## src/rtl/i2s_master_tx.sv

```systemverilog
// I2S master transmitter: accepts 24-bit L/R sample pairs via valid/ready and
// drives sclk/ws/data as a 64-bit-per-frame standard I2S stream.
module i2s_master_tx #(
    parameter int SCLK_DIV = 16
) (
    input  logic        clk,
    input  logic        rst,
    input  logic        en,
    input  logic [23:0] lft_smpl,
    input  logic [23:0] rght_smpl,
    input  logic        smpl_vld,
    output logic        smpl_rdy,
    output logic        I2S_sclk,
    output logic        I2S_ws,
    output logic        I2S_data,
    output logic        frm_strt,
    output logic        underrun,
    output logic        dbg_state_o
);

    localparam int DIV_W = (SCLK_DIV > 2) ? $clog2(SCLK_DIV) : 1;

    typedef enum logic {
        IDLE = 1'b0,
        RUN  = 1'b1
    } state_t;

    state_t      state_q, state_d;
    logic        first_q, first_d;
    logic [DIV_W-1:0] div_q, div_d;
    logic [5:0]  bit_q, bit_d;
    logic        sclk_q, sclk_d;
    logic        ws_q, ws_d;
    logic        data_q, data_d;
    logic        frm_q, frm_d;
    logic        und_q, und_d;
    logic        hold_full_q, hold_full_d;
    logic [23:0] hold_l_q, hold_l_d;
    logic [23:0] hold_r_q, hold_r_d;
    logic [23:0] shl_q, shl_d;
    logic [23:0] shr_q, shr_d;

    logic        accept;
    logic        tc;
    logic        fall;
    logic [5:0]  nb;
    logic [4:0]  idx;

    // Handshake: a pair moves into holding on any clk where smpl_vld && smpl_rdy;
    // smpl_rdy is simply "holding empty" and never depends on smpl_vld.
    assign accept = smpl_vld & ~hold_full_q;
    assign tc     = (div_q == DIV_W'(SCLK_DIV - 1));
    assign fall   = (state_q == RUN) && tc && sclk_q;
    // The first fall after leaving IDLE lands on b=63 rather than advancing.
    assign nb     = first_q ? 6'd63 : bit_q + 6'd1;
    // Left bit b and right bit b+32 share the same word index 23-b.
    assign idx    = 5'd23 - nb[4:0];

    always_comb begin
        state_d     = state_q;
        first_d     = first_q;
        div_d       = div_q;
        bit_d       = bit_q;
        sclk_d      = sclk_q;
        ws_d        = ws_q;
        data_d      = data_q;
        frm_d       = 1'b0;
        und_d       = 1'b0;
        hold_full_d = hold_full_q;
        hold_l_d    = hold_l_q;
        hold_r_d    = hold_r_q;
        shl_d       = shl_q;
        shr_d       = shr_q;

        if (accept) begin
            hold_full_d = 1'b1;
            hold_l_d    = lft_smpl;
            hold_r_d    = rght_smpl;
        end

        case (state_q)
            IDLE: begin
                div_d   = '0;
                bit_d   = 6'd0;
                sclk_d  = 1'b0;
                ws_d    = 1'b1;
                data_d  = 1'b0;
                first_d = 1'b1;
                if (en) begin
                    state_d = RUN;
                end
            end

            RUN: begin
                div_d = tc ? '0 : div_q + DIV_W'(1);
                if (tc) begin
                    sclk_d = ~sclk_q;
                end
                if (fall) begin
                    if (nb == 6'd63 && !en) begin
                        // Stop only between frames; holding data stays put.
                        state_d = IDLE;
                        first_d = 1'b1;
                        bit_d   = 6'd0;
                        ws_d    = 1'b1;
                        data_d  = 1'b0;
                    end else begin
                        first_d = 1'b0;
                        bit_d   = nb;
                        ws_d    = (nb >= 6'd31) && (nb <= 6'd62);
                        frm_d   = (nb == 6'd0);
                        if (nb <= 6'd23) begin
                            data_d = shl_q[idx];
                        end else if (nb >= 6'd32 && nb <= 6'd55) begin
                            data_d = shr_q[idx];
                        end else begin
                            data_d = 1'b0;
                        end

                        if (nb == 6'd63) begin
                            if (hold_full_q) begin
                                shl_d       = hold_l_q;
                                shr_d       = hold_r_q;
                                hold_full_d = 1'b0;
                            end else if (smpl_vld) begin
                                // Late arrival goes straight to the shifters.
                                shl_d       = lft_smpl;
                                shr_d       = rght_smpl;
                                hold_full_d = 1'b0;
                            end else begin
                                shl_d = '0;
                                shr_d = '0;
                                und_d = 1'b1;
                            end
                        end
                    end
                end
            end

            default: begin
                state_d = IDLE;
            end
        endcase
    end

    always_ff @(posedge clk or posedge rst) begin
        if (rst) begin
            state_q     <= IDLE;
            first_q     <= 1'b1;
            div_q       <= '0;
            bit_q       <= 6'd0;
            sclk_q      <= 1'b0;
            ws_q        <= 1'b1;
            data_q      <= 1'b0;
            frm_q       <= 1'b0;
            und_q       <= 1'b0;
            hold_full_q <= 1'b0;
            hold_l_q    <= '0;
            hold_r_q    <= '0;
            shl_q       <= '0;
            shr_q       <= '0;
        end else begin
            state_q     <= state_d;
            first_q     <= first_d;
            div_q       <= div_d;
            bit_q       <= bit_d;
            sclk_q      <= sclk_d;
            ws_q        <= ws_d;
            data_q      <= data_d;
            frm_q       <= frm_d;
            und_q       <= und_d;
            hold_full_q <= hold_full_d;
            hold_l_q    <= hold_l_d;
            hold_r_q    <= hold_r_d;
            shl_q       <= shl_d;
            shr_q       <= shr_d;
        end
    end

    assign smpl_rdy    = ~hold_full_q;
    assign I2S_sclk    = sclk_q;
    assign I2S_ws      = ws_q;
    assign I2S_data    = data_q;
    assign frm_strt    = frm_q;
    assign underrun    = und_q;
    assign dbg_state_o = (state_q == RUN);

endmodule

```

## config.mk

```make
export PLATFORM = ihp-sg13g2
export DESIGN_NAME = i2s_master_tx
export DESIGN_NICKNAME = d
export VERILOG_FILES = /design/src/rtl/i2s_master_tx.sv
export SDC_FILE = /design/constraint.sdc
export NUM_CORES = 1
export LEC_CHECK = 0
export ABC_AREA = 1
export BUFFER_PORTS_ARGS = -buffer_cell sg13g2_buf_2
export CORE_ASPECT_RATIO = 1.5
export CORE_MARGIN = 20
export CORE_UTILIZATION = 38
export DETAILED_ROUTE_END_ITERATION = 10
export GPL_TIMING_DRIVEN = 0
export PLACE_DENSITY_LB_ADDON = 0.15
export SKIP_LAST_GASP = 1
export SYNTH_ARGS = -nofsm -noshare
export SYNTH_HDL_FRONTEND = slang
export SYNTH_SLANG_ARGS = --single-unit
```

## constraint.sdc

```tcl
create_clock -name clk -period 3.3 [get_ports clk]
set_input_delay 0.33 -clock clk [delete_from_list [all_inputs] [get_ports clk]]
set_output_delay 0.33 -clock clk [all_outputs]
set_load 0.05 [all_outputs]
```

## ihp-sg13g2_excerpts/config.mk

```make
# From ihp-sg13g2/config.mk (excerpt)
# A value set with ?= is a default, which the design's own settings replace.
export DONT_USE_CELLS += \
sg13g2_lgcp_1 \
sg13g2_sighold \
sg13g2_slgcp_1 \
sg13g2_dfrbp_2
export IO_PLACER_V ?= Metal2
export IO_PLACER_H ?= Metal3
export MIN_ROUTING_LAYER    ?= Metal2
export MAX_ROUTING_LAYER    ?= Metal5
```

## ihp-sg13g2_excerpts/tech.lef

```lef
# From ihp-sg13g2/lef/sg13g2_tech.lef (excerpt)
LAYER Metal1
  TYPE ROUTING ;
  DIRECTION HORIZONTAL ;
  PITCH 0.42 ;
  WIDTH 0.16 ;
END Metal1
LAYER Metal2
  TYPE ROUTING ;
  DIRECTION VERTICAL ;
  PITCH 0.48 ;
  WIDTH 0.20 ;
END Metal2
LAYER Metal3
  TYPE ROUTING ;
  DIRECTION HORIZONTAL ;
  PITCH 0.42 ;
  WIDTH 0.20 ;
END Metal3
LAYER Metal4
  TYPE ROUTING ;
  DIRECTION VERTICAL ;
  PITCH 0.48 ;
  WIDTH 0.20 ;
END Metal4
LAYER Metal5
  TYPE ROUTING ;
  DIRECTION HORIZONTAL ;
  PITCH 0.42 ;
  WIDTH 0.20 ;
END Metal5
# From ihp-sg13g2/lef/sg13g2_stdcell.lef (excerpt)
SITE CoreSite
  CLASS CORE ;
  SIZE 0.48 BY 3.78 ;
END CoreSite
```

## ihp-sg13g2_excerpts/setRC.tcl

```tcl
# From ihp-sg13g2/setRC.tcl (excerpt)
# kohm/um and pF/um, for estimates until the routed wires are extracted.
set_layer_rc -layer Metal2 -resistance 2.53519E-03 -capacitance 1.69121E-04
set_layer_rc -layer Metal3 -resistance 1.54329E-03 -capacitance 1.82832E-04
set_layer_rc -layer Metal4 -resistance 6.31424E-04 -capacitance 1.66454E-04
set_layer_rc -layer Metal5 -resistance 6.84051E-04 -capacitance 8.57431E-05
set_wire_rc -signal -resistance 2.07259E-03 -capacitance 1.73072E-04
set_wire_rc -clock -resistance 2.48603E-03 -capacitance 1.44812E-04
```

## ihp-sg13g2_excerpts/cells.lib

```liberty
/* Parts of the Liberty data used for synthesis and timing (excerpt, values as in the source).
   Cells: for some kinds of gate, the type with the most instances after synthesis of the first run.
   Some cells of the worst setup path after layout of the first run are included. Delay tables are
   given for some arcs of that path. The other tables are samples, cut to their first index points.
   Other cells, attributes and tables are omitted. */
/* ihp-sg13g2/lib/sg13g2_stdcell_typ_1p20V_25C.lib */
library (sg13g2_stdcell_typ_1p20V_25C) {
  delay_model : table_lookup;
  capacitive_load_unit (1,pf);
  leakage_power_unit : "1pW";
  time_unit : "1ns";
  voltage_unit : "1V";
  nom_temperature : 25;
  nom_voltage : 1.2;
  operating_conditions (sg13g2_stdcell_typ_1p20V_25C) {
    process : 1;
    temperature : 25;
    voltage : 1.2;
  }
  power_lut_template (POWER_7x7ds1) {
    variable_1 : input_transition_time;
    variable_2 : total_output_net_capacitance;
  }
  lu_table_template (TIMING_DELAY_7x7ds1) {
    variable_1 : input_net_transition;
    variable_2 : total_output_net_capacitance;
  }
  power_lut_template (passive_POWER_7x1ds1) {
    variable_1 : input_transition_time;
  }
  cell (sg13g2_buf_2) {
    area : 9.072;
    pin (X) {
      direction : "output";
      function : "A";
      max_capacitance : 0.6;
      timing () {
        related_pin : "A";
        timing_sense : positive_unate;
        timing_type : combinational;
        cell_fall (TIMING_DELAY_7x7ds1) {
          index_1 ("0.0186, 0.0966, 0.174, 0.3294, 0.6408, 1.263, 2.5074");
          index_2 ("0.001, 0.0468, 0.078, 0.1296, 0.216, 0.36, 0.6");
          values ( \
            "0.0610477, 0.122568, 0.157706, 0.215185, 0.311077, 0.470558, 0.736255", \
            "0.0973287, 0.160149, 0.195372, 0.252816, 0.348678, 0.508213, 0.773823", \
            "0.121182, 0.185907, 0.221283, 0.278717, 0.374545, 0.533945, 0.799671", \
            "0.154834, 0.224317, 0.259635, 0.317004, 0.4127, 0.572011, 0.837483", \
            "0.200369, 0.278554, 0.314848, 0.371552, 0.466412, 0.625818, 0.890958", \
            "0.25536, 0.348347, 0.386094, 0.442896, 0.537948, 0.696205, 0.961124", \
            "0.323575, 0.436744, 0.478766, 0.539276, 0.635419, 0.794093, 1.05872" \
          );
        }
      }
    }
    pin (A) {
      direction : "input";
      capacitance : 0.00261926;
      rise_capacitance : 0.002663;
      fall_capacitance : 0.00257552;
    }
  }
  cell (sg13g2_dfrbpq_1) {
    area : 48.9888;
    cell_leakage_power : 510.516;
    pin (Q) {
      direction : "output";
      function : "IQ";
      max_capacitance : 0.3;
    }
    pin (CLK) {
      direction : "input";
      capacitance : 0.00276968;
      rise_capacitance : 0.00296935;
      fall_capacitance : 0.00253673;
      internal_power () {
        rise_power (passive_POWER_7x1ds1) {
          index_1 ("0.0186, 0.0966, 0.174");
          values ( \
            "0.0110468, 0.0106605, 0.0106869" \
          );
        }
      }
    }
    pin (D) {
      direction : "input";
      capacitance : 0.00141962;
      rise_capacitance : 0.00140953;
      fall_capacitance : 0.00142972;
    }
    pin (RESET_B) {
      direction : "input";
      capacitance : 0.00508666;
      rise_capacitance : 0.00509659;
      fall_capacitance : 0.00507838;
    }
    ff (IQ,IQN) {
      clear : "RESET_B'";
      clocked_on : "CLK";
      next_state : "D";
    }
  }
  cell (sg13g2_inv_1) {
    area : 5.4432;
    cell_leakage_power : 63.0032;
    pin (Y) {
      direction : "output";
      function : "!(A)";
      max_capacitance : 0.3;
    }
    pin (A) {
      direction : "input";
      capacitance : 0.00286745;
      rise_capacitance : 0.0029192;
      fall_capacitance : 0.00281571;
    }
  }
  cell (sg13g2_nand2_1) {
    area : 7.2576;
    cell_leakage_power : 81.2456;
    pin (Y) {
      direction : "output";
      function : "!(A*B)";
      max_capacitance : 0.3;
      timing () {
        related_pin : "A";
        timing_sense : negative_unate;
        timing_type : combinational;
        cell_rise (TIMING_DELAY_7x7ds1) {
          index_1 ("0.0186, 0.0966, 0.174, 0.3294, 0.6408, 1.263, 2.5074");
          index_2 ("0.001, 0.0234, 0.039, 0.0648, 0.108, 0.18, 0.3");
          values ( \
            "0.022718, 0.0868603, 0.130096, 0.20142, 0.320847, 0.520133, 0.85146", \
            "0.0437056, 0.129513, 0.174291, 0.246105, 0.365471, 0.565524, 0.89649", \
            "0.0541793, 0.163308, 0.213434, 0.287968, 0.407899, 0.606988, 0.938816", \
            "0.0673349, 0.215685, 0.278617, 0.36541, 0.493274, 0.695091, 1.0268", \
            "0.0822709, 0.29173, 0.37664, 0.49014, 0.644312, 0.865312, 1.20561", \
            "0.0964593, 0.388683, 0.511224, 0.665425, 0.871485, 1.1448, 1.53076", \
            "0.10454, 0.507495, 0.681373, 0.905076, 1.19194, 1.56387, 2.05647" \
          );
        }
      }
      internal_power () {
        related_pin : "B";
        rise_power (POWER_7x7ds1) {
          index_1 ("0.0186, 0.0966");
          index_2 ("0.001, 0.0234");
          values ( \
            "0.00191815, 0.00206323", \
            "0.00176814, 0.00192937" \
          );
        }
      }
    }
    pin (A) {
      direction : "input";
      capacitance : 0.00288593;
      rise_capacitance : 0.00292764;
      fall_capacitance : 0.00284422;
    }
    pin (B) {
      direction : "input";
      capacitance : 0.00297812;
      rise_capacitance : 0.00309603;
      fall_capacitance : 0.0028602;
    }
  }
  cell (sg13g2_nor2_1) {
    area : 7.2576;
    cell_leakage_power : 82.9235;
    pin (Y) {
      direction : "output";
      function : "!(A+B)";
      max_capacitance : 0.3;
    }
    pin (A) {
      direction : "input";
      capacitance : 0.00304068;
      rise_capacitance : 0.00301218;
      fall_capacitance : 0.00306918;
    }
    pin (B) {
      direction : "input";
      capacitance : 0.00291906;
      rise_capacitance : 0.00299277;
      fall_capacitance : 0.00284534;
    }
  }
  cell (sg13g2_nor3_2) {
    area : 16.3296;
    pin (Y) {
      direction : "output";
      function : "!(A+B+C)";
      max_capacitance : 0.6;
      timing () {
        related_pin : "C";
        timing_sense : negative_unate;
        timing_type : combinational;
        cell_rise (TIMING_DELAY_7x7ds1) {
          index_1 ("0.0186, 0.0966, 0.174, 0.3294, 0.6408, 1.263, 2.5074");
          index_2 ("0.001, 0.0468, 0.078, 0.1296, 0.216, 0.36, 0.6");
          values ( \
            "0.0462979, 0.253526, 0.390759, 0.617562, 0.997037, 1.62928, 2.68308", \
            "0.0695274, 0.282839, 0.420789, 0.648393, 1.02916, 1.66096, 2.71514", \
            "0.0837911, 0.313448, 0.451341, 0.678827, 1.05892, 1.69223, 2.74592", \
            "0.103388, 0.372808, 0.514885, 0.74282, 1.1224, 1.75539, 2.80949", \
            "0.131708, 0.469908, 0.631673, 0.872589, 1.25616, 1.88833, 2.94145", \
            "0.171893, 0.606864, 0.806901, 1.08925, 1.50625, 2.1514, 3.20189", \
            "0.229713, 0.794729, 1.05377, 1.40776, 1.91268, 2.63493, 3.73142" \
          );
        }
      }
    }
    pin (A) {
      direction : "input";
      capacitance : 0.00575969;
      rise_capacitance : 0.00569391;
      fall_capacitance : 0.00582547;
    }
    pin (B) {
      direction : "input";
      capacitance : 0.0057518;
      rise_capacitance : 0.00575015;
      fall_capacitance : 0.00575344;
    }
    pin (C) {
      direction : "input";
      capacitance : 0.00557185;
      rise_capacitance : 0.00574315;
      fall_capacitance : 0.00540054;
    }
  }
  cell (sg13g2_o21ai_1) {
    area : 9.072;
    cell_leakage_power : 126.64;
    pin (Y) {
      direction : "output";
      function : "!((A1+A2)*B1)";
      max_capacitance : 0.3;
    }
    pin (A1) {
      direction : "input";
      capacitance : 0.00337155;
      rise_capacitance : 0.00346418;
      fall_capacitance : 0.00327892;
    }
    pin (A2) {
      direction : "input";
      capacitance : 0.0033406;
      rise_capacitance : 0.00352754;
      fall_capacitance : 0.00315366;
    }
    pin (B1) {
      direction : "input";
      capacitance : 0.00320963;
      rise_capacitance : 0.00329962;
      fall_capacitance : 0.00311964;
    }
  }
}
```

Use of the excerpt's cells after synthesis of the first run
{ "synth_cell_usage": {"columns": ["cell_type", "count", "total_area_um2"], "rows": [
  ["dfrbpq_1", 114, 5584.7],
  ["nand2_1", 94, 682.2],
  ["o21ai_1", 56, 508.0],
  ["inv_1", 51, 277.6],
  ["nor2_1", 40, 290.3],
  ["buf_2", 5, 45.4],
  ["nor3_2", 1, 16.3],
  ["other types (17)", 215, 2785.7],
  ["all cells", 576, 10190.2]
]} }

Cell delays on the worst setup path of the routed design of the first run
Loads are pin plus wire capacitance. Wire resistance can move a delay away from a plain table lookup.
{ "layout_launch": {"path_type": "register -> register", "launch_clock_arrival_ns": 0.3650} }
{ "layout_path_arcs": {"columns": ["cell_type", "pins", "edges", "input_wire_delay_ns", "in_slew_ns", "load_pF", "cell_delay_ns", "t_out_ns"], "rows": [
  ["dfrbpq_1", "CLK to Q", "rise to rise", 0.0000, 0.0223, 0.0183, 0.2084, 0.5734],
  ["buf_16", "A to X", "rise to rise", 0.0002, 0.0819, 0.0204, 0.0904, 0.6639],
  ["buf_1", "A to X", "rise to rise", 0.0002, 0.0220, 0.0564, 0.2083, 0.8724],
  ["xnor2_1", "B to Y", "rise to fall", 0.0005, 0.2341, 0.0048, 0.1136, 0.9866],
  ["buf_2", "A to X", "fall to fall", 0.0000, 0.0612, 0.0109, 0.0943, 1.0809],
  ["buf_1", "A to X", "fall to fall", 0.0001, 0.0303, 0.0452, 0.1609, 1.2419],
  ["nand2_1", "A to Y", "fall to rise", 0.0001, 0.1444, 0.0267, 0.1603, 1.4024],
  ["nand3_1", "C to Y", "rise to fall", 0.0002, 0.1316, 0.0179, 0.2001, 1.6027],
  ["nor3_2", "C to Y", "fall to rise", 0.0004, 0.1709, 0.0172, 0.1639, 1.7670],
  ["nand2_2", "A to Y", "rise to fall", 0.0003, 0.1542, 0.0215, 0.1194, 1.8866],
  ["nor2_2", "B to Y", "fall to rise", 0.0005, 0.0946, 0.0096, 0.0820, 1.9691],
  ["buf_8", "A to X", "rise to rise", 0.0001, 0.0668, 0.0891, 0.1128, 2.0820],
  ["buf_16", "A to X", "rise to rise", 0.0021, 0.0574, 0.0216, 0.0787, 2.1628],
  ["buf_1", "A to X", "rise to rise", 0.0002, 0.0211, 0.0949, 0.3140, 2.4770],
  ["buf_16", "A to X", "rise to rise", 0.0021, 0.3884, 0.0207, 0.1671, 2.6462],
  ["buf_1", "A to X", "rise to rise", 0.0002, 0.0364, 0.0583, 0.2198, 2.8662],
  ["a21oi_2", "A1 to Y", "rise to fall", 0.0010, 0.2416, 0.0025, 0.0957, 2.9630]
]} }
{ "layout_path_end": {"arrival_time_ns": 2.9630, "required_ns": 3.5317, "setup_slack_ns": 0.5687} }

==> metrics, run 1 <==
Synth top cells by count=dfrbpq_1 (114), nand2_1 (94), o21ai_1 (56), inv_1 (51), nand3_1 (41); average wire per standard cell=29.1 um; GRT overflow=0; # DRC=0; clk slew on worst S/H paths=20 ps; status=complete, but fails checks; reg-to-reg slack, setup=570 ps; global-route wire length before repair=34.0 mm; Fin Hold WS=116 ps; drt total wl=21.8 mm; CORE AREA=26200 sq um; clock sink count=114; share of layout cells above drive strength 1=22.0%; Final Max Tran Viols=0; skew final=9.26 ps; Cell Area, Placed=11100 sq um; die area=41800 sq um; I/O Buffers=58; #FFs+latches synth=114; final core occ=48.4%; Taps Inserted=0; endpoint class of the critical path=flip-flop; Hold Buf Count CTS=0; vias in the first global route=4976; CTS tree=built; Endpoint, Worst Hold=underrun; top-area cell type share of the netlist area=54.8%; final net count=791; post-CTS sizing=0; Worst Setup Start Kind=flip-flop; Via-to-Cell Ratio=6.19; static leakage=937 nW; most frequent cell after synthesis=dfrbpq_1; Design Area, Final=12700 sq um; chip height=241 um; initial antenna violation count=0; post-synthesis net count=628; Critical path origin=bit_q[1]; clock root buffer=buf_8; worst hold path stage count=2; Setup violations, final=0; Diodes inserted=0; HP Start=smpl_vld; Max clock buf depth=3; pin count of the biggest net entering global routing=17; Final ANT Viol Nets=0; unrepaired setup endpoints after global routing=false; f_max=0.366 GHz; max-cap check violation count=0; area leader, netlist=dfrbpq_1; first-pass iteration count of the detailed router=4; CP Max Fanout=8; failing checks=max-fanout violations; pins over their fanout limit=1; Reg2Reg Depth=16; ranking of synthesized cells by area=dfrbpq_1 (55%), nand2_1 (6.7%), mux2_1 (5.9%), o21ai_1 (5.0%), a21oi_2 (4.3%); Post-Syn Area=10200 sq um; GP Congestion=0.515; Synth Flop Type=dfrbpq_1; Num CTS Buffers=49; min-delay worst type=in2reg; Post-Synthesis Cells=576; area taken by multi-input logic gates=3720 sq um; Filler Cells Inserted=1529; # Post-CTS Setup Buffers=0; fin crit period=2730 ps; synth-to-layout area growth=24.5%; WP data required=3530 ps; # H-tree levels=5; PwrDens=503 nW/um^2; Starting DRT DRC Count=187; R2R Path End=shr_q[15]; worst slew pin tran=388 ps; RR Startpoint=bit_q[1]; period utilization=82.8%; Worst VDD drop=4.07 mV; io pins=59; Clk Latency, worst-skew pair=370 ps; Netlist cell types=24; GRT Total Usage=7.32%; yosys warns=1; Std-Cell Rows=52; Initial Utilization=38.9%; CP Data Arrival Time=2960 ps; chip width=174 um; FF/Latch Area=5580 sq um; Rel. slew slack=84.5%; CP Class=reg2reg; Hold Fails Final Rpt=0; via count=4647; dpl hpwl=16.7 mm; Final TNS setup=0 ps; Avg Cell Area, Syn=17.7 sq um; sequential-to-total area share from yosys stat=54.8%
-- through the flow --
step,worst slack (ps),cells,total power (W)
floorplan,807,576,0.00395
detailed placement,571,688,0.00437
CTS,554,751,0.00640
global placement,8.29,634,0.00429
finish,569,751,0.00638
global route,366,751,0.00670
-- worst max path at each step --
| stage | endpoint | slack [ps] | depth (start not counted) |
|---|---|---|---|
| after floorplan | I2S_data | 810 | 1 |
| after global placement | hold_l_q[13] | 8 | 2 |
| after detailed placement | shl_q[4] | 570 | 16 |
| after CTS | shl_q[0] | 550 | 16 |
| after global routing | shr_q[16] | 370 | 16 |
| final | shr_q[15] | 570 | 16 |
-- report_power, final --
| part | switching, W | total [W] | internal [W] |
|---|---|---|---|
| registers | 0.000181 | 0.00293 | 0.00274 |
| clock network | 0.000566 | 0.00201 | 0.00145 |
| logic | 0.000835 | 0.00144 | 0.000607 |
-- critical path: stages (launching register included) --
cell and delay (ps):
dfrbpq_1 210, buf_16 90, buf_1 210, xnor2_1 110, buf_2 90, buf_1 160, nand2_1 160, nand3_1 200
nor3_2 160, nand2_2 120, nor2_2 80, buf_8 110, buf_16 80, buf_1 310, buf_16 170, buf_1 220
a21oi_2 100
-- cells in the final DEF, fill, tap and decap left out, drive strengths merged --
master / synthesis / layout
inv: 51 / 65
mux2: 33 / 33
nor4: 2 / 2
o21ai: 56 / 56
nor3: 2 / 2
nand2: 98 / 98
dfrbpq: 114 / 114
nor2: 45 / 45
nand3b: 2 / 2
buf: 38 / 199
nor2b: 3 / 3
a22oi: 33 / 33
a21o: 1 / 1
or2: 1 / 1
nand3: 41 / 41
a21oi: 52 / 52
xnor2: 4 / 4
-- routing by layer --
metal	track usage [%]	vias up	routed length (um)
Metal1	-	2382	-
Metal3	10.7	87	9210
Metal5	0	-	0
Metal4	0.392	0	757
Metal2	19.3	2178	11900
-- final cells by class --
class                           instances  share of cell area (%)
Buffer                                 38                    4.78
Clock buffer                           49                    11.9
Clock inverter                         14                   0.601
Inverter                               51                    2.19
Multi-Input combinational cell        373                    29.3
Sequential cell                       114                    44.0
Timing Repair Buffer                  112                    7.23
-- registers in the layout (all words and copies together) (netlist names) --
| name | count |
|---|---|
| hold_l_q | 24 |
| hold_r_q | 24 |
| shl_q | 24 |
| shr_q | 24 |
| bit_q | 6 |
| div_q | 4 |
| I2S_data | 1 |
| I2S_sclk | 1 |
| I2S_ws | 1 |
| dbg_state_o | 1 |
| first_q | 1 |
| frm_strt | 1 |
| hold_full_q | 1 |
| underrun | 1 |
-- logic make-up (layout without fill, tap and decap cells) --
kind of cell,count (synthesis),after routing,synth area share [%]
flip-flops,114,114,54.8
buffers and inverters,89,264,8.67
AO/OA/AOI/OAI,142,142,14.9
AND/OR/NAND/NOR,194,194,15.2
XOR/XNOR,4,4,0.570
multiplexers,33,33,5.88
Note: power is estimated with default switching activity, not from simulation.
==> run 2: changes to the inputs <==
Clock period 3.3 ns to 2.79 ns, I/O delays scaled along.
==> run 2 against run 1 <==
Register-to-register slack got worse by 350 ps. Total power rose by 18%. The run still ends with max-fanout violations unresolved. Maximum frequency rose by 6.3%. Sequential power rose by 18%. Final cell count did not move. Clock skew barely moved. Flip-flop and latch count did not move. Combinational power rose by 19%. Non-clock buffer count did not move. Sequential share of layout area barely moved. Critical path depth did not move. Critical path type unchanged.
==> metrics, run 2 (synthesized netlist as in run 1, its figures left out) <==
initial antenna violation count=0; status=complete, but fails checks; Worst Setup Start Kind=flip-flop; synth-to-layout area growth=24.5%; drt total wl=21.8 mm; average wire per standard cell=29.0 um; GRT overflow=0; most frequent cells in the layout=dfrbpq_1 (114), nand2_1 (94), buf_1 (73); chip height=241 um; CP Data Arrival Time=2800 ps; I/O Buffers=58; WP data required=3020 ps; # H-tree levels=5; CTS tree=built; max-cap check violation count=0; chip width=174 um; Net Switching=0.00187 W; via count=4665; fin crit period=2570 ps; fin cells=751; CORE AREA=26200 sq um; Hold Buf Count CTS=0; worst slew pin tran=319 ps; final core occ=48.4%; PnR Total Power=0.00755 W; Starting DRT DRC Count=191; Setup violations, final=0; # DRC=0; Taps Inserted=0; Num CTS Buffers=49; die area=41800 sq um; io pins=59; static leakage=937 nW; vias in the first global route=4976; min-delay worst type=in2reg; Std-Cell Rows=52; Clk pwr share=31.5%; unrepaired setup endpoints after global routing=false; Max clock buf depth=3; CP Max Fanout=8; share of layout cells above drive strength 1=22.1%; GP Congestion=0.515; Hold Fails Final Rpt=0; final net count=791; endpoint class of the critical path=flip-flop; sw frac=24.8%; Clk Latency, worst-skew pair=370 ps; Via-to-Cell Ratio=6.21; Initial Utilization=38.9%; f_max=0.389 GHz; CP Class=reg2reg; pin count of the biggest net entering global routing=17; Diodes inserted=0; Final Max Tran Viols=0; skew final=8.76 ps; commonest non-fill, non-tap cell in the layout=dfrbpq_1; clock sink count=114; Fin Hold WS=64.9 ps; dpl hpwl=16.7 mm; Rel. slew slack=87.3%; GRT Total Usage=7.32%; combinational power share=22.6%; sequential power share=45.8%; pins over their fanout limit=1; clk slew on worst S/H paths=20 ps; Worst VDD drop=4.84 mV; P_int=0.00567 W; period utilization=92.1%; failing checks=max-fanout violations; placed cells=688; Final ANT Viol Nets=0; PwrDens=595 nW/um^2; clock root buffer=buf_8; global-route wire length before repair=34.0 mm; reg-to-reg slack, setup=220 ps; first-pass iteration count of the detailed router=4
-- run 2: changes by cell type in the layout (fill, tap and decap cells not counted) --
| cell | change |
|---|---|
| buf_2 | +1 |
| buf_1 | -1 |
-- run 2: path summary, 6_finish.rpt --
check / startpoint / endpoint / depth (start not counted)
min: smpl_vld / underrun / 2
max: bit_q[1] / shr_q[15] / 16
max in group asynchronous: rst / hold_r_q[18] / 6
min reg2reg: div_q[0] / div_q[0] / 1
min in group asynchronous: rst / shl_q[3] / 4
max reg2reg: bit_q[1] / shr_q[15] / 16
-- run 2: stage by stage --
stage                     TNS (ps)  worst slack [ps]  instance area [sq um]
after detailed placement         0              60.7                  11100
after global routing             0              21.5                  12700
final                            0               220                  12700
after global placement      -47490              -451                  10700
after CTS                        0              43.7                  12700
after floorplan                  0               348                  10200
-- run 2: repair_timing --
| item | in CTS | in global routing |
|---|---|---|
| setup endpoints to repair | 0 | 24 |
| setup buffers | 0 | 0 |
| gates resized for setup | 0 | 1 |
-- run 2: final cells by class --
class | instances | area (sq um)
Inverter | 51 | 278
Multi-Input combinational cell | 373 | 3720
Fill cell | 1528 | 13500
Clock inverter | 14 | 76.2
Buffer | 38 | 606
Timing Repair Buffer | 112 | 920
Sequential cell | 114 | 5580
Clock buffer | 49 | 1500
-- run 2: power by group through the flow --
stage / clock network [W] / logic (W) / registers (W)
after floorplan: 0 / 0.00122 / 0.00345
after global placement: 0 / 0.00159 / 0.00348
after detailed placement: 0 / 0.00170 / 0.00348
after CTS: 0.00240 / 0.00171 / 0.00347
after global routing: 0.00250 / 0.00191 / 0.00351
final: 0.00238 / 0.00171 / 0.00346
-- run 2: worst max-delay path: stages (launching register included) --
cell and delay [ps]:
dfrbpq_1 210, buf_16 90, buf_1 210, xnor2_1 110, buf_2 100, buf_1 160, nand2_1 160, nand3_1 200
nor3_2 160, nand2_2 120, nor2_2 80, buf_8 110, buf_16 80, buf_2 190, buf_16 130, buf_1 220
a21oi_2 100
-- run 2: per-layer routing --
metal	GRT usage [%]	up-vias	wire length [um]
Metal4	0.392	2	655
Metal1	-	2381	-
Metal5	0	-	3
Metal2	19.3	2182	12000
Metal3	10.7	100	9200
==> run 3: changes to the inputs <==
Settings changed: ABC_AREA 1 to 0.
==> run 3 against run 2 <==
The flow still finishes with violations (max-fanout violations). Total power down 36%. Maximum frequency is 46% higher. Via count is 1.4% lower. Sequential power fell by 33%. Core utilization rose by 0.75 points. Synthesized cell count down 8.7%. Critical endpoint is now hold_r_q[19]. Largest power group is now the clock network. Highest routed layer unchanged.
==> metrics, run 3 <==
synth-to-layout area growth=25.2%; most frequent cell after synthesis=dfrbpq_1; most frequent cells in the layout=dfrbpq_1 (114), o21ai_1 (83), buf_2 (78); Post-Synthesis Cells=526; combinational power share=2.9%; clk slew on worst S/H paths=20 ps; I/O Buffers=58; f_max=0.570 GHz; Synth top cells by count=dfrbpq_1 (114), o21ai_1 (83), nand2_1 (63), a22oi_1 (59), mux2_1 (53); Critical path origin=hold_full_q; Std-Cell Rows=51; # H-tree levels=5; max-cap check violation count=0; Reg2Reg Depth=8; GRT Total Usage=7.47%; P_int=0.00407 W; fin crit period=1750 ps; CP Class=reg2reg; CTS tree=built; Clk pwr share=49.2%; via count=4599; post-synthesis net count=578; GP Congestion=0.508; Fin Hold WS=53.5 ps; CP Max Fanout=8; PwrDens=386 nW/um^2; average wire per standard cell=31.4 um; WP data required=3030 ps; ranking of synthesized cells by area=dfrbpq_1 (56%), mux2_1 (9.6%), o21ai_1 (7.5%), a22oi_1 (6.4%), nand2_1 (4.6%); first-pass iteration count of the detailed router=4; pin count of the biggest net entering global routing=17; Hold Buf Count CTS=0; die area=41100 sq um; failing checks=max-fanout violations; # Post-CTS Setup Buffers=0; chip height=239 um; post-CTS sizing=0; Hold Fails Final Rpt=0; # DRC=0; HP Start=smpl_vld; yosys warns=1; Setup violations, final=0; reg-to-reg slack, setup=1040 ps; pins over their fanout limit=1; CORE AREA=25400 sq um; Max clock buf depth=3; CP Data Arrival Time=2000 ps; Avg Cell Area, Syn=19.0 sq um; chip width=172 um; Worst Setup Start Kind=flip-flop; share of layout cells above drive strength 1=20.0%; commonest non-fill, non-tap cell in the layout=dfrbpq_1; Taps Inserted=0; sequential power share=47.9%; Final Max Tran Viols=0; Via-to-Cell Ratio=6.53; status=complete, but fails checks; vias in the first global route=4985; slowest stage delay, CP=290 ps; area leader, netlist=dfrbpq_1; Netlist cell types=32; crit-path most repeated cell=buf_1; critical-path cell list=buf_1 -> nor2b_1 -> buf_1 -> buf_2 -> buf_1 -> buf_2 -> buf_1 -> mux2_1; Synth Flop Type=dfrbpq_1; Clk Latency, worst-skew pair=370 ps; #FFs+latches synth=114; Num CTS Buffers=49; static leakage=894 nW; Rel. slew slack=86.9%; Initial Utilization=39.2%; RR Startpoint=hold_full_q; io pins=59; GRT overflow=0; Diodes inserted=0; Filler Cells Inserted=1476; initial antenna violation count=0; Worst setup endpoint=hold_r_q[19]; sequential-to-total area share from yosys stat=56.0%; top-area cell type share of the netlist area=56.0%; min-delay worst type=in2reg; CP max-delay cell=buf_1; Post-Syn Area=9980 sq um; Starting DRT DRC Count=144; R2R Path End=hold_r_q[19]; Final ANT Viol Nets=0; skew final=9.82 ps; drt total wl=22.1 mm; clock sink count=114; period utilization=62.9%; final net count=744; Net Switching=0.000752 W; endpoint class of the critical path=flip-flop; dpl hpwl=16.7 mm; global-route wire length before repair=34.3 mm; placed cells=641; fin cells=704; Worst VDD drop=4.73 mV; worst slew pin tran=329 ps; clock root buffer=buf_8; sw frac=15.6%; unrepaired setup endpoints after global routing=false
-- run 3: power groups by stage --
stage	Sequential (W)	Combinational, W	Clock [W]
finish	0.00231	0.000141	0.00237
global route	0.00231	0.000156	0.00248
CTS	0.00231	0.000143	0.00239
detailed placement	0.00232	0.000141	0
global placement	0.00234	0.000130	0
floorplan	0.00233	0.0000842	0
-- run 3: worst max-delay path, delay by kind of cell (launching register included) --
| kind | cells | cell delay, ps |
|---|---|---|
| buffers and inverters | 6 | 1150 |
| muxes | 1 | 240 |
| DFF | 1 | 160 |
| and+or+nand+nor | 1 | 80 |
-- run 3: worst min path at each step --
stage / slack (ps) / end / cells past startpoint
final: 50 / underrun / 2
after global routing: 20 / underrun / 2
after CTS: 30 / underrun / 2
after detailed placement: 280 / shr_q[2] / 2
after global placement: 270 / div_q[0] / 1
after floorplan: 260 / shl_q[20] / 2
-- run 3: logic make-up after synthesis --
logic type,count (synthesis),share of synthesized area [%]
compound gates,167,16.7
simple gates,120,10.2
flops,114,56.0
buf+inv,62,5.87
mux,54,10.0
xor+xnor,9,1.31
-- run 3: area by class of cell --
| type | instances | area (sq um) | share of cell area (%) |
|---|---|---|---|
| clock inverters | 14 | 76.2 | 0.609 |
| plain buffers | 46 | 499 | 3.99 |
| flip-flops and latches | 114 | 5580 | 44.7 |
| clock buffers | 49 | 1500 | 12.0 |
| repair buffers | 115 | 940 | 7.52 |
| multi-input cells | 350 | 3810 | 30.5 |
| inverters | 16 | 87.1 | 0.697 |
-- run 3: through the flow --
stage | util (%) | worst slack, ps | setup TNS, ps | instance area (sq um) | power (W)
after floorplan | - | 348 | 0 | 9980 | 0.00241
after global placement | 41.3 | -433 | -43950 | 10500 | 0.00247
after detailed placement | 42.9 | 962 | 0 | 10900 | 0.00246
after CTS | 49.1 | 959 | 0 | 12500 | 0.00484
after global routing | 49.1 | 820 | 0 | 12500 | 0.00495
final | 49.1 | 1040 | 0 | 12500 | 0.00482
-- run 3: routing by layer --
| metal | vias to the layer above | GRT usage (%) | wire (um) |
|---|---|---|---|
| Metal4 | 2 | 0.589 | 753 |
| Metal3 | 100 | 11.1 | 9020 |
| Metal1 | 2326 | - | - |
| Metal5 | - | 0 | 29 |
| Metal2 | 2171 | 19.0 | 12300 |
